## src/rtl/face_crop_scaler.sv

```systemverilog
// Crop-and-decimate stage: captures an OUT_W x OUT_H grid (pitch STEP, origin X0/Y0) from the pixel stream
// into sequential buffer addresses, with optional 4-tap horizontal mean. Writes are registered (1 cycle), no backpressure.
module face_crop_scaler #(
  parameter int PIX_W  = 8,
  parameter int X0     = 160,
  parameter int Y0     = 0,
  parameter int STEP   = 48,
  parameter int OUT_W  = 20,
  parameter int OUT_H  = 20,
  parameter int ADDR_W = 9
) (
  input  logic              clk,
  input  logic              rst,
  input  logic              start,
  input  logic              avg_mode,
  input  logic              px_valid,
  input  logic [PIX_W-1:0]  px_data,
  input  logic [15:0]       X_Cont,
  input  logic [15:0]       Y_Cont,
  output logic              wr_en,
  output logic [ADDR_W-1:0] wr_addr,
  output logic [PIX_W-1:0]  wr_data,
  output logic              busy,
  output logic              done,
  output logic              err
);

  localparam int PH_W = (STEP > 1) ? $clog2(STEP) : 1;
  localparam logic [PH_W-1:0]   PH_LAST   = PH_W'(STEP - 1);
  localparam logic [15:0]       X_LO      = 16'(X0);
  localparam logic [15:0]       Y_LO      = 16'(Y0);
  localparam logic [15:0]       X_SPAN    = 16'(STEP * OUT_W);
  localparam logic [15:0]       Y_SPAN    = 16'(STEP * OUT_H);
  localparam logic [ADDR_W-1:0] ADDR_LAST = ADDR_W'(OUT_W * OUT_H - 1);

  typedef enum logic [1:0] {S_IDLE, S_ARM, S_CAPTURE, S_DONE} state_t;

  state_t            state_q, state_d;
  logic              avg_q;
  logic [PH_W-1:0]   xph_q, yph_q, xph_cur, yph_cur, yph_adv;
  logic [15:0]       last_y_q, x_off, y_off;
  logic [PIX_W-1:0]  tap1_q, tap2_q, tap3_q, h1, h2, h3;
  logic [PIX_W+1:0]  sum;
  logic [ADDR_W-1:0] addr_cnt_q, idx;
  logic              sof, in_win, active, take, last, arm_cmd;

  assign sof     = px_valid && (X_Cont == 16'd0) && (Y_Cont == 16'd0);
  assign arm_cmd = start && ((state_q == S_IDLE) || (state_q == S_DONE));

  // Phase of the current pixel: column phase restarts at X0, row phase at Y0 and steps once per row change.
  assign yph_adv = (yph_q == PH_LAST) ? '0 : yph_q + 1'b1;
  assign xph_cur = (X_Cont == X_LO) ? '0 : xph_q;
  assign yph_cur = (Y_Cont == Y_LO) ? '0 : ((Y_Cont != last_y_q) ? yph_adv : yph_q);

  // Wrapping offsets make a single compare cover both window bounds.
  assign x_off  = X_Cont - X_LO;
  assign y_off  = Y_Cont - Y_LO;
  assign in_win = px_valid && (x_off < X_SPAN) && (y_off < Y_SPAN) &&
                  (xph_cur == '0) && (yph_cur == '0);

  assign active = (state_q == S_CAPTURE) || ((state_q == S_ARM) && sof);
  assign idx    = sof ? '0 : addr_cnt_q;
  assign take   = active && in_win;
  assign last   = take && (idx == ADDR_LAST);

  // Tap history is zeroed at the start of every row so earlier rows never leak in.
  assign h1  = (X_Cont == 16'd0) ? '0 : tap1_q;
  assign h2  = (X_Cont == 16'd0) ? '0 : tap2_q;
  assign h3  = (X_Cont == 16'd0) ? '0 : tap3_q;
  assign sum = {2'b00, px_data} + {2'b00, h1} + {2'b00, h2} + {2'b00, h3};

  always_ff @(posedge clk or posedge rst) begin
    if (rst) state_q <= S_IDLE;
    else     state_q <= state_d;
  end

  always_comb begin
    state_d = state_q;
    case (state_q)
      S_IDLE:    if (start) state_d = S_ARM;
      S_ARM:     if (sof)   state_d = last ? S_DONE : S_CAPTURE;
      S_CAPTURE: if (last)  state_d = S_DONE;
      S_DONE:    if (start) state_d = S_ARM;
      default:   state_d = S_IDLE;
    endcase
  end

  always_comb begin
    busy = (state_q == S_ARM) || (state_q == S_CAPTURE);
  end

  always_ff @(posedge clk or posedge rst) begin
    if (rst) begin
      xph_q    <= '0;
      yph_q    <= '0;
      last_y_q <= '0;
      tap1_q   <= '0;
      tap2_q   <= '0;
      tap3_q   <= '0;
    end else if (px_valid) begin
      xph_q    <= (xph_cur == PH_LAST) ? '0 : xph_cur + 1'b1;
      yph_q    <= yph_cur;
      last_y_q <= Y_Cont;
      tap1_q   <= px_data;
      tap2_q   <= h1;
      tap3_q   <= h2;
    end
  end

  always_ff @(posedge clk or posedge rst) begin
    if (rst) begin
      wr_en      <= 1'b0;
      wr_addr    <= '0;
      wr_data    <= '0;
      addr_cnt_q <= '0;
      avg_q      <= 1'b0;
      done       <= 1'b0;
      err        <= 1'b0;
    end else begin
      wr_en <= take;
      if (take) begin
        wr_addr    <= idx;
        wr_data    <= avg_q ? sum[PIX_W+1:2] : px_data;
        addr_cnt_q <= idx + 1'b1;
      end else if (active && sof) begin
        addr_cnt_q <= '0;
      end
      if (arm_cmd) begin
        avg_q <= avg_mode;
        done  <= 1'b0;
        err   <= 1'b0;
      end else begin
        if (last)                            done <= 1'b1;
        if ((state_q == S_CAPTURE) && sof)   err  <= 1'b1;
      end
    end
  end

endmodule

```

## config.mk

```make
export PLATFORM = ihp-sg13g2
export DESIGN_NAME = face_crop_scaler
export DESIGN_NICKNAME = d
export VERILOG_FILES = /design/src/rtl/face_crop_scaler.sv
export SDC_FILE = /design/constraint.sdc
export NUM_CORES = 1
export LEC_CHECK = 0
export ABC_AREA = 1
export BUFFER_PORTS_ARGS = -buffer_cell sg13g2_buf_1
export CAP_MARGIN = 10
export CORE_UTILIZATION = 59
export CTS_CLUSTER_SIZE = 7
export DETAILED_ROUTE_END_ITERATION = 10
export GPL_TIMING_DRIVEN = 0
export PLACE_DENSITY_LB_ADDON = 0.15
export SLEW_MARGIN = 20
export SYNTH_ARGS = -nofsm -noshare
export SYNTH_HDL_FRONTEND = slang
export SYNTH_SLANG_ARGS = --single-unit
```

## constraint.sdc

```tcl
create_clock -name clk -period 2.36 [get_ports clk]
set_clock_uncertainty 0.15 [all_clocks]
set_input_delay 0 -clock clk [delete_from_list [all_inputs] [get_ports clk]]
set_output_delay 0 -clock clk [all_outputs]
set_load 0.05 [all_outputs]
```

Word-level counts from Yosys, hierarchy flattened

Index checks and enable logic that the tools add are counted.

$add $sub $neg: 7
$lt $le $gt $ge: 2
Equality and inequality tests: 11
Multiplexer cells: 21
Reductions and logical operators: 25

Operators by type and width:

| kind                    | count |
|---|---|
| $logic_not A16 Y1       | 2 |
| $lt A16 B10 Y1 const B  | 2 |
| $mux W8                 | 4 |
| $mux W6                 | 5 |
| $mux W9                 | 3 |
| $eq A16 B8 Y1 const B   | 1 |
| $ne A16 B16 Y1          | 1 |
| $sub A16 B8 Y16 const B | 1 |
| $add A6 B1 Y6 const B   | 2 |
| $eq A6 B6 Y1 const B    | 2 |
| $logic_and A1 B1 Y1     | 12 |
| $logic_not A6 Y1        | 2 |
| $add A10 B8 Y10         | 1 |
| $add A9 B8 Y10          | 1 |
| $add A8 B8 Y9           | 1 |
| $add A9 B1 Y9 const B   | 1 |
| $eq A9 B9 Y1 const B    | 1 |
| $mux W2                 | 3 |
| $pmux W2 S3             | 1 |
| $reduce_bool A2 Y1      | 3 |
| $mux W1                 | 5 |
| $eq A2 B2 Y1 const B    | 2 |
| $ne A2 B2 Y1 const B    | 2 |
| $logic_or A1 B1 Y1      | 3 |
| 5 further kinds         | 5 |

Register bits after elaboration: 84
Input bits: 45
Output and inout bits: 21

Longest topological paths before layout

Gate-level depths: netlist of run 1.

Depth after elaboration: 11
Depth in mapped cells: 30
Mapped depth without buffers: 29

Least setup slack after synthesis of run 1

OpenSTA, ideal clock, no wires.

Kind: input port to flip-flop
From: input X_Cont[12]
To: register wr_data[7]
Setup time: 118 ps
Data arrival time: 1758 ps
Data required time: 2092 ps
Slack: 334 ps
Stages on the path: 24
Path through: nor2_2 nand2_2 nor2_2 nand3_1 buf_4 buf_16 inv_8 nor2_2 xnor2_1 xor2_1 xor2_1 xor2_1 xor2_1 nand2_2 nand2_2 nand2_2 nand2_2 nand2_2 nand2_2 nand2_2 nand2_2 nand2_1 a21oi_2 nand2b_1

Cells in the longest elaborated chain, start to end: 7

Ends and longest elaborated chain:

| what                                                                   | line | text |
|---|---|---|
| start, declared                                                        | 18   | `input logic [15:0] X_Cont,` |
| parallel branches: the longest is 7 deep, another holds $add A9 B8 Y10 | --   |  |
| end signal, assigned                                                   | 123  | `wr_data <= avg_q ? sum[PIX_W+1:2] : px_data;` |
| end, declared                                                          | 22   | `output logic [PIX_W-1:0] wr_data,` |

Several ways; the timed one is not identified.
A chain may end at the register's enable or synchronous reset.

Worst setup path in the final report of run 1

Ends and elaborated chain as after synthesis.

==> results.json, run 1 <==
{
  "tightest_slew_ns": 0.280,
  "final-max-slew-violation-count": 0,
  "syn_area_um2": 9160,
  "hold_start": "X_Cont[14]",
  "drc": 0,
  "drv_fanout": 1,
  "cts_made_buffers": 17,
  "route.metal4.wl_um": 717,
  "syn2layout_area_growth_pct": 20.3,
  "detail_route.wl_per_cell_um": 22.1,
  "cp_max_fo": 8,
  "fin_setup_tns_ns": 0,
  "synth-seq-cells": 84,
  "fmax_ghz": 0.451,
  "maxCapViolations": 0,
  "critPathKind": "input port to register",
  "routabilityCongestion": 0.566,
  "ant_nets": 0,
  "violations": "fanout limit",
  "yosys.area_share.xor_xnor_pct": 6.50,
  "synthSimpleGateAreaFrac_pct": 24.4,
  "outcome": "finished with violations",
  "syn_inst": 640,
  "port_buffers": 64,
  "reg2reg_slack_ns": 0.18,
  "reg2reg_from": "last_y_q[6]$_DFFE_PP0P_",
  "h-tree-depth": 4,
  "antenna_found_initial": 0,
  "period_share_pct": 93.9,
  "crit_path_start": "X_Cont[12]",
  "row_count": 32,
  "reg2regPathDepth": 15,
  "synth_comb_area_leader": "simple AND/OR/NAND/NOR gates",
  "synth_compound_area_share_pct": 12.3,
  "grt_max_degree": 17,
  "avgSynthCellArea_um2": 14.3,
  "required_ns": 2.43,
  "cts_sinks": 84,
  "avgViaCountPerCell": 5.80,
  "power.density_nw_per_um2": 368,
  "clk_pin_slew_ns": 0.04,
  "startpoint_type": "input port",
  "vias": 4701,
  "dieArea_um2": 25500,
  "wl_metal3_mm": 7.69,
  "cts-root-buf": "buf_4",
  "place_inst": 735,
  "first_pass_iters": 4,
  "grt_pass1_wl_mm": 29.0,
  "finalCriticalPeriod_ns": 2.22,
  "die_x_um": 160,
  "slew_headroom_pct": 88.9,
  "wl_metal2_mm": 9.53,
  "irDropWorstVdd_v": 0.00623,
  "io_pins": 66,
  "drtIter0Drc": 284,
  "nNetsFinal": 845,
  "ys_seq_area_share_pct": 44.9,
  "drive_above_1_share_pct": 9.01,
  "worstHoldPathType": "input port to register",
  "antenna_cells": 0,
  "worstSkewPairLatency_ns": 0.34,
  "syn_nets": 685,
  "hold_viol": 0,
  "wl_mm": 17.9,
  "tapCellCount": 0,
  "finalNonFillerCells": 810,
  "critPathMaxStageDelay_ns": 0.16,
  "die_y_um": 160,
  "coreArea_um2": 15000,
  "worstSetupEndpoint": "wr_data[7]$_DFFE_PP0P_",
  "holdWs_ns": 0.0147,
  "yosysUniqueCellTypes": 32,
  "synth.area.mux_share_pct": 3.96,
  "setup_viol": 0,
  "r2r_end": "wr_addr[1]$_DFFE_PP0P_",
  "grt_pass1_vias": 4732,
  "grt_overflow_total": 0,
  "leakagePower_nw": 323,
  "initial_core_util_pct": 60.9,
  "dr.max_layer_used": "Metal4",
  "crit_arrival_ns": 2.29,
  "crit_top_cell": "nand2_2",
  "grt.total_usage_pct": 9.69,
  "clockBufferDepth": 2,
  "cts_tree": "built",
  "crit_slowest_cell": "xor2_1",
  "crit_path_end_kind": "register",
  "fin_util_pct": 73.3,
  "hpwl_mm": 13.7,
  "yosys_warnings": 1
}
==> cells in the mapped netlist, drive strengths merged <==
master	number	share of area (%)
a21o	6	0.83
a21oi	46	4.7
a22oi	7	0.83
and2	5	0.50
and4	1	0.16
buf	18	2.1
dfrbpq	84	45
inv	94	5.8
mux2	20	4.0
nand2	125	11
nand2b	7	0.69
nand3	25	2.5
nand3b	2	0.28
nand4	9	1.1
nor2	64	5.4
nor2b	9	0.97
nor3	6	0.67
nor4	11	1.3
o21ai	60	5.9
xnor2	20	3.2
xor2	21	3.3
==> state kept, by name, summed over array words and instances, names as in the netlist <==
signal,count
addr_cnt_q,9
avg_q,1
done,1
err,1
last_y_q,16
state_q,2
tap1_q,8
tap2_q,8
tap3_q,8
wr_addr,9
wr_data,8
wr_en,1
xph_q,6
yph_q,6
==> cells by family (layout without fill, tap and decap cells) <==
family | Yosys count | after routing
AO/OA/AOI/OAI | 119 | 119
multiplexers | 20 | 20
XOR/XNOR | 41 | 41
buffers and inverters | 112 | 282
flip-flops | 84 | 84
AND/OR/NAND/NOR | 264 | 264
==> through the flow <==
step,area (um2),total power [mW],setup WS (ns)
floorplan,9160,2.87,0.334
finish,11000,4.05,0.145
detailed placement,9850,3.06,-0.575
global placement,9620,3.01,-0.130
global route,11000,4.24,-0.0210
CTS,10900,4.01,0.0268
==> worst max-delay path, delay by kind of cell <==
kind / cells / cell delay (ns)
AOI/OAI and AO/OA: 1 / 0.06
xor gates and xnor gates: 5 / 0.70
buffers and inverters: 8 / 0.68
and+or+nand+nor: 13 / 0.83
==> per-layer routing <==
| metal | global-route usage (%) | up-vias |
|---|---|---|
| Metal1 | - | 2466 |
| Metal3 | 14.7 | 123 |
| Metal2 | 25.0 | 2112 |
| Metal4 | 0.266 | 0 |
| Metal5 | 0 | - |
==> placed cells by master (no fill, tap or decap), drive strengths merged, types with 9 or more instances in the layout <==
| master | count |
|---|---|
| nand2 | 125 |
| xor2 | 21 |
| dlygate4sd3 | 34 |
| inv | 106 |
| nand3 | 25 |
| o21ai | 60 |
| a21oi | 46 |
| dfrbpq | 84 |
| nor4 | 11 |
| mux2 | 20 |
| xnor2 | 20 |
| nand4 | 9 |
| nor2b | 9 |
| nor2 | 64 |
| buf | 142 |
==> layout make-up <==
type                            instances  area [um2]
Timing Repair Buffer                  141        1350
Fill cell                             702        4020
Multi-Input combinational cell        444        4370
Buffer                                 18         194
Clock inverter                         12        65.3
Sequential cell                        84        4120
Clock buffer                           17         392
Inverter                               94         528
==> worst min-delay path by stage <==
stage,end,slack (ns),depth (start not counted)
floorplan,last_y_q[15]$_DFFE_PP0P_,-0.05,2
global placement,avg_q$_DFFE_PP0P_,0.04,3
detailed placement,last_y_q[15]$_DFFE_PP0P_,0.05,3
CTS,tap2_q[3]$_DFFE_PP0P_,0.001,7
global route,tap2_q[3]$_DFFE_PP0P_,0.02,7
finish,tap2_q[3]$_DFFE_PP0P_,0.01,8
==> report_power, final <==
part / internal, mW / total [mW] / switching (mW)
Clock: 0.527 / 0.912 / 0.385
Combinational: 0.405 / 0.995 / 0.590
Sequential: 2.09 / 2.14 / 0.0500
Total: 3.02 / 4.05 / 1.03
==> timing repair <==
action / CTS / global route
setup buffers: 0 / 12
endpoints found under the setup margin: 20 / 25
pin swaps: 0 / 9
endpoints found under the hold margin: 46 / 0
hold buffers: 34 / 0
resized for setup: 3 / 10
Note: power is estimated with default switching activity, not from simulation.
==> inputs of run 2 (changes only) <==
Settings changed: ABC_AREA 1 to not set, REMOVE_ABC_BUFFERS set to 1.
==> run 2 against run 1 <==
Compared with the run above:
- the flow still finishes with violations (fanout limit)
- count of clock-buffer cells in the layout stayed put
- power is 3.0% lower
- cell area is 0.58% higher
- non-clock buffer count is 1 lower
- flip-flop and latch count stayed put
- maximum frequency is 0.33% lower
- cell count is 7.2% lower
- synthesized cell count is 6.1% lower
==> results.json, run 2 <==
{
  "outcome": "finished with violations",
  "violations": "fanout limit",
  "routabilityCongestion": 0.459,
  "largest_reg_flops": 16,
  "drive_above_1_share_pct": 6.25,
  "crit_arrival_ns": 2.29,
  "wl_metal3_mm": 7.45,
  "dieArea_um2": 26000,
  "yosys_warnings": 1,
  "setup_viol": 0,
  "avgSynthCellArea_um2": 15.7,
  "avgViaCountPerCell": 6.30,
  "initial_core_util_pct": 60.0,
  "use_metal3_pct": 14.4,
  "cts-root-buf": "buf_4",
  "maxCapViolations": 0,
  "ant_nets": 0,
  "place_ws_ns": -0.979,
  "setup_slack_ns": 0.137,
  "finalNonFillerCells": 752,
  "crit_family": "simple AND/OR/NAND/NOR gates",
  "worstHoldPathType": "input port to register",
  "drv_fanout": 1,
  "antenna_found_initial": 0,
  "leakagePower_nw": 364,
  "grt.total_usage_pct": 9.79,
  "worstSkewPairLatency_ns": 0.34,
  "critPathKind": "register to register",
  "die_x_um": 161,
  "grt_overflow_total": 0,
  "grt_pass1_vias": 4694,
  "num-fill-cells": 714,
  "grt_max_degree": 17,
  "hold_viol": 0,
  "yosysTopAreaCell": "dfrbpq_1",
  "period_share_pct": 94.2,
  "path_cells": "xor2_1 -> nor4_1 -> and4_1 -> a21oi_1 -> a221oi_1 -> buf_4 -> buf_8 -> and4_2 -> and2_2 -> and3_2 -> a21oi_1 -> o21ai_1 -> o21ai_1",
  "seq_area_um2": 4120,
  "stdcell_area_um2": 11100,
  "fin_util_pct": 70.6,
  "crit_path_end_kind": "register",
  "synthTopCellsByCount": "84 x dfrbpq_1, 74 x o21ai_1, 63 x nand2_1, 39 x a21oi_1, 38 x mux2_1",
  "first_pass_iters": 4,
  "synth-seq-cells": 84,
  "route.metal4.wl_um": 794,
  "yosys.cell_count.top_type": "dfrbpq_1",
  "multiInputGateArea_um2": 4800,
  "ys.flop_type": "dfrbpq_1",
  "wl_metal2_mm": 10.1,
  "final-max-slew-violation-count": 0,
  "syn_inst": 601,
  "slew_headroom_pct": 84.5,
  "row_count": 33,
  "grtUsagemetal4_pct": 0.280,
  "die_y_um": 161,
  "syn_area_um2": 9410,
  "tightest_slew_ns": 0.388,
  "vias": 4735,
  "critPathMaxStageDelay_ns": 0.24,
  "reg2reg_slack_ns": 0.14,
  "dpl-instance-area_um2": 9860,
  "clockBufferDepth": 2,
  "top_register": "last_y_q",
  "grt_pass1_wl_mm": 29.7,
  "cp_max_fo": 8,
  "fmax_ghz": 0.450,
  "h-tree-depth": 4,
  "coreArea_um2": 15700,
  "ys_seq_area_share_pct": 43.7,
  "power_mw": 3.93,
  "cts_tree": "built",
  "holdWs_ns": 0.0201,
  "required_ns": 2.43,
  "worst-path-buf-inv": 2,
  "io_pins": 66,
  "drc": 0,
  "antenna_cells": 0,
  "fin_setup_tns_ns": 0,
  "grt.busiest_layer": "Metal2",
  "syn2layout_area_growth_pct": 17.7,
  "reg_top3": "last_y_q x16, addr_cnt_q x9, wr_addr x9",
  "cts_made_buffers": 17,
  "finalCriticalPeriod_ns": 2.22,
  "drtIter0Drc": 282,
  "use_metal2_pct": 25.9,
  "detail_route.wl_per_cell_um": 24.4,
  "mostFrequentLayoutCell": "buf_1",
  "yosysUniqueCellTypes": 36,
  "nNetsFinal": 787,
  "cts_sinks": 84,
  "startpoint_type": "register",
  "final_cell_mix": "114 x buf_1, 83 x dfrbpq_1, 74 x o21ai_1",
  "clk_pin_slew_ns": 0.04,
  "tapCellCount": 0,
  "synthTopCellsByArea": "dfrbpq_1 44%, mux2_1 7.3%, o21ai_1 7.1%",
  "synth_top_area_share_pct": 43.7,
  "hpwl_mm": 13.3,
  "port_buffers": 65,
  "irDropWorstVdd_v": 0.00376,
  "place_inst": 674,
  "power.density_nw_per_um2": 355,
  "wl_mm": 18.4,
  "crit_slowest_cell": "nor4_1"
}
-- run 2: layout make-up --
class	instances	area share, %
clock buffers	17	3.54
multi-input cells	445	43.3
repair buffers	158	13.6
clock inverters	12	0.590
flip-flops and latches	84	37.2
inverters	36	1.82
-- run 2: worst min-delay path: stages --
cell	delay, ns
buf_1	0.09
nor2b_2	0.07
and2_1	0.09
buf_1	0.11
o21ai_1	0.09
-- run 2: logic make-up after synthesis --
group	share of synthesized area [%]
buffers and inverters	5.84
multiplexers	7.54
AO/OA/AOI/OAI	13.8
flip-flops	43.7
XOR/XNOR	8.33
AND/OR/NAND/NOR	20.8
-- run 2: worst paths after layout --
check,cells past startpoint,to,from
worst max-delay path,13,addr_cnt_q[8]$_DFFE_PP0P_,last_y_q[0]$_DFFE_PP0P_
worst min-delay path,5,tap2_q[6]$_DFFE_PP0P_,X_Cont[5]
worst max register to register,13,addr_cnt_q[8]$_DFFE_PP0P_,last_y_q[0]$_DFFE_PP0P_
worst min register to register,2,tap3_q[0]$_DFFE_PP0P_,tap3_q[0]$_DFFE_PP0P_
max in group asynchronous,5,wr_data[1]$_DFFE_PP0P_,rst
min in group asynchronous,4,wr_data[5]$_DFFE_PP0P_,rst
-- run 2: where the power goes --
group          switching, mW  internal, mW
Sequential             0.104          2.08
Combinational          0.403         0.406
Clock                  0.405         0.527
-- run 2: repair_timing --
item                                    in CTS  in global routing
endpoints found under the hold margin       47                  0
resized for setup                           13                  7
pin swaps                                    3                 12
endpoints found under the setup margin      20                  7
hold buffers                                36                  0
setup buffers                                4                 10
-- run 2: metal layers --
layer	up-vias	share of wire [%]
Metal1	2428	-
Metal2	2163	55
Metal3	142	41
Metal4	2	4.3
Metal5	-	0.027
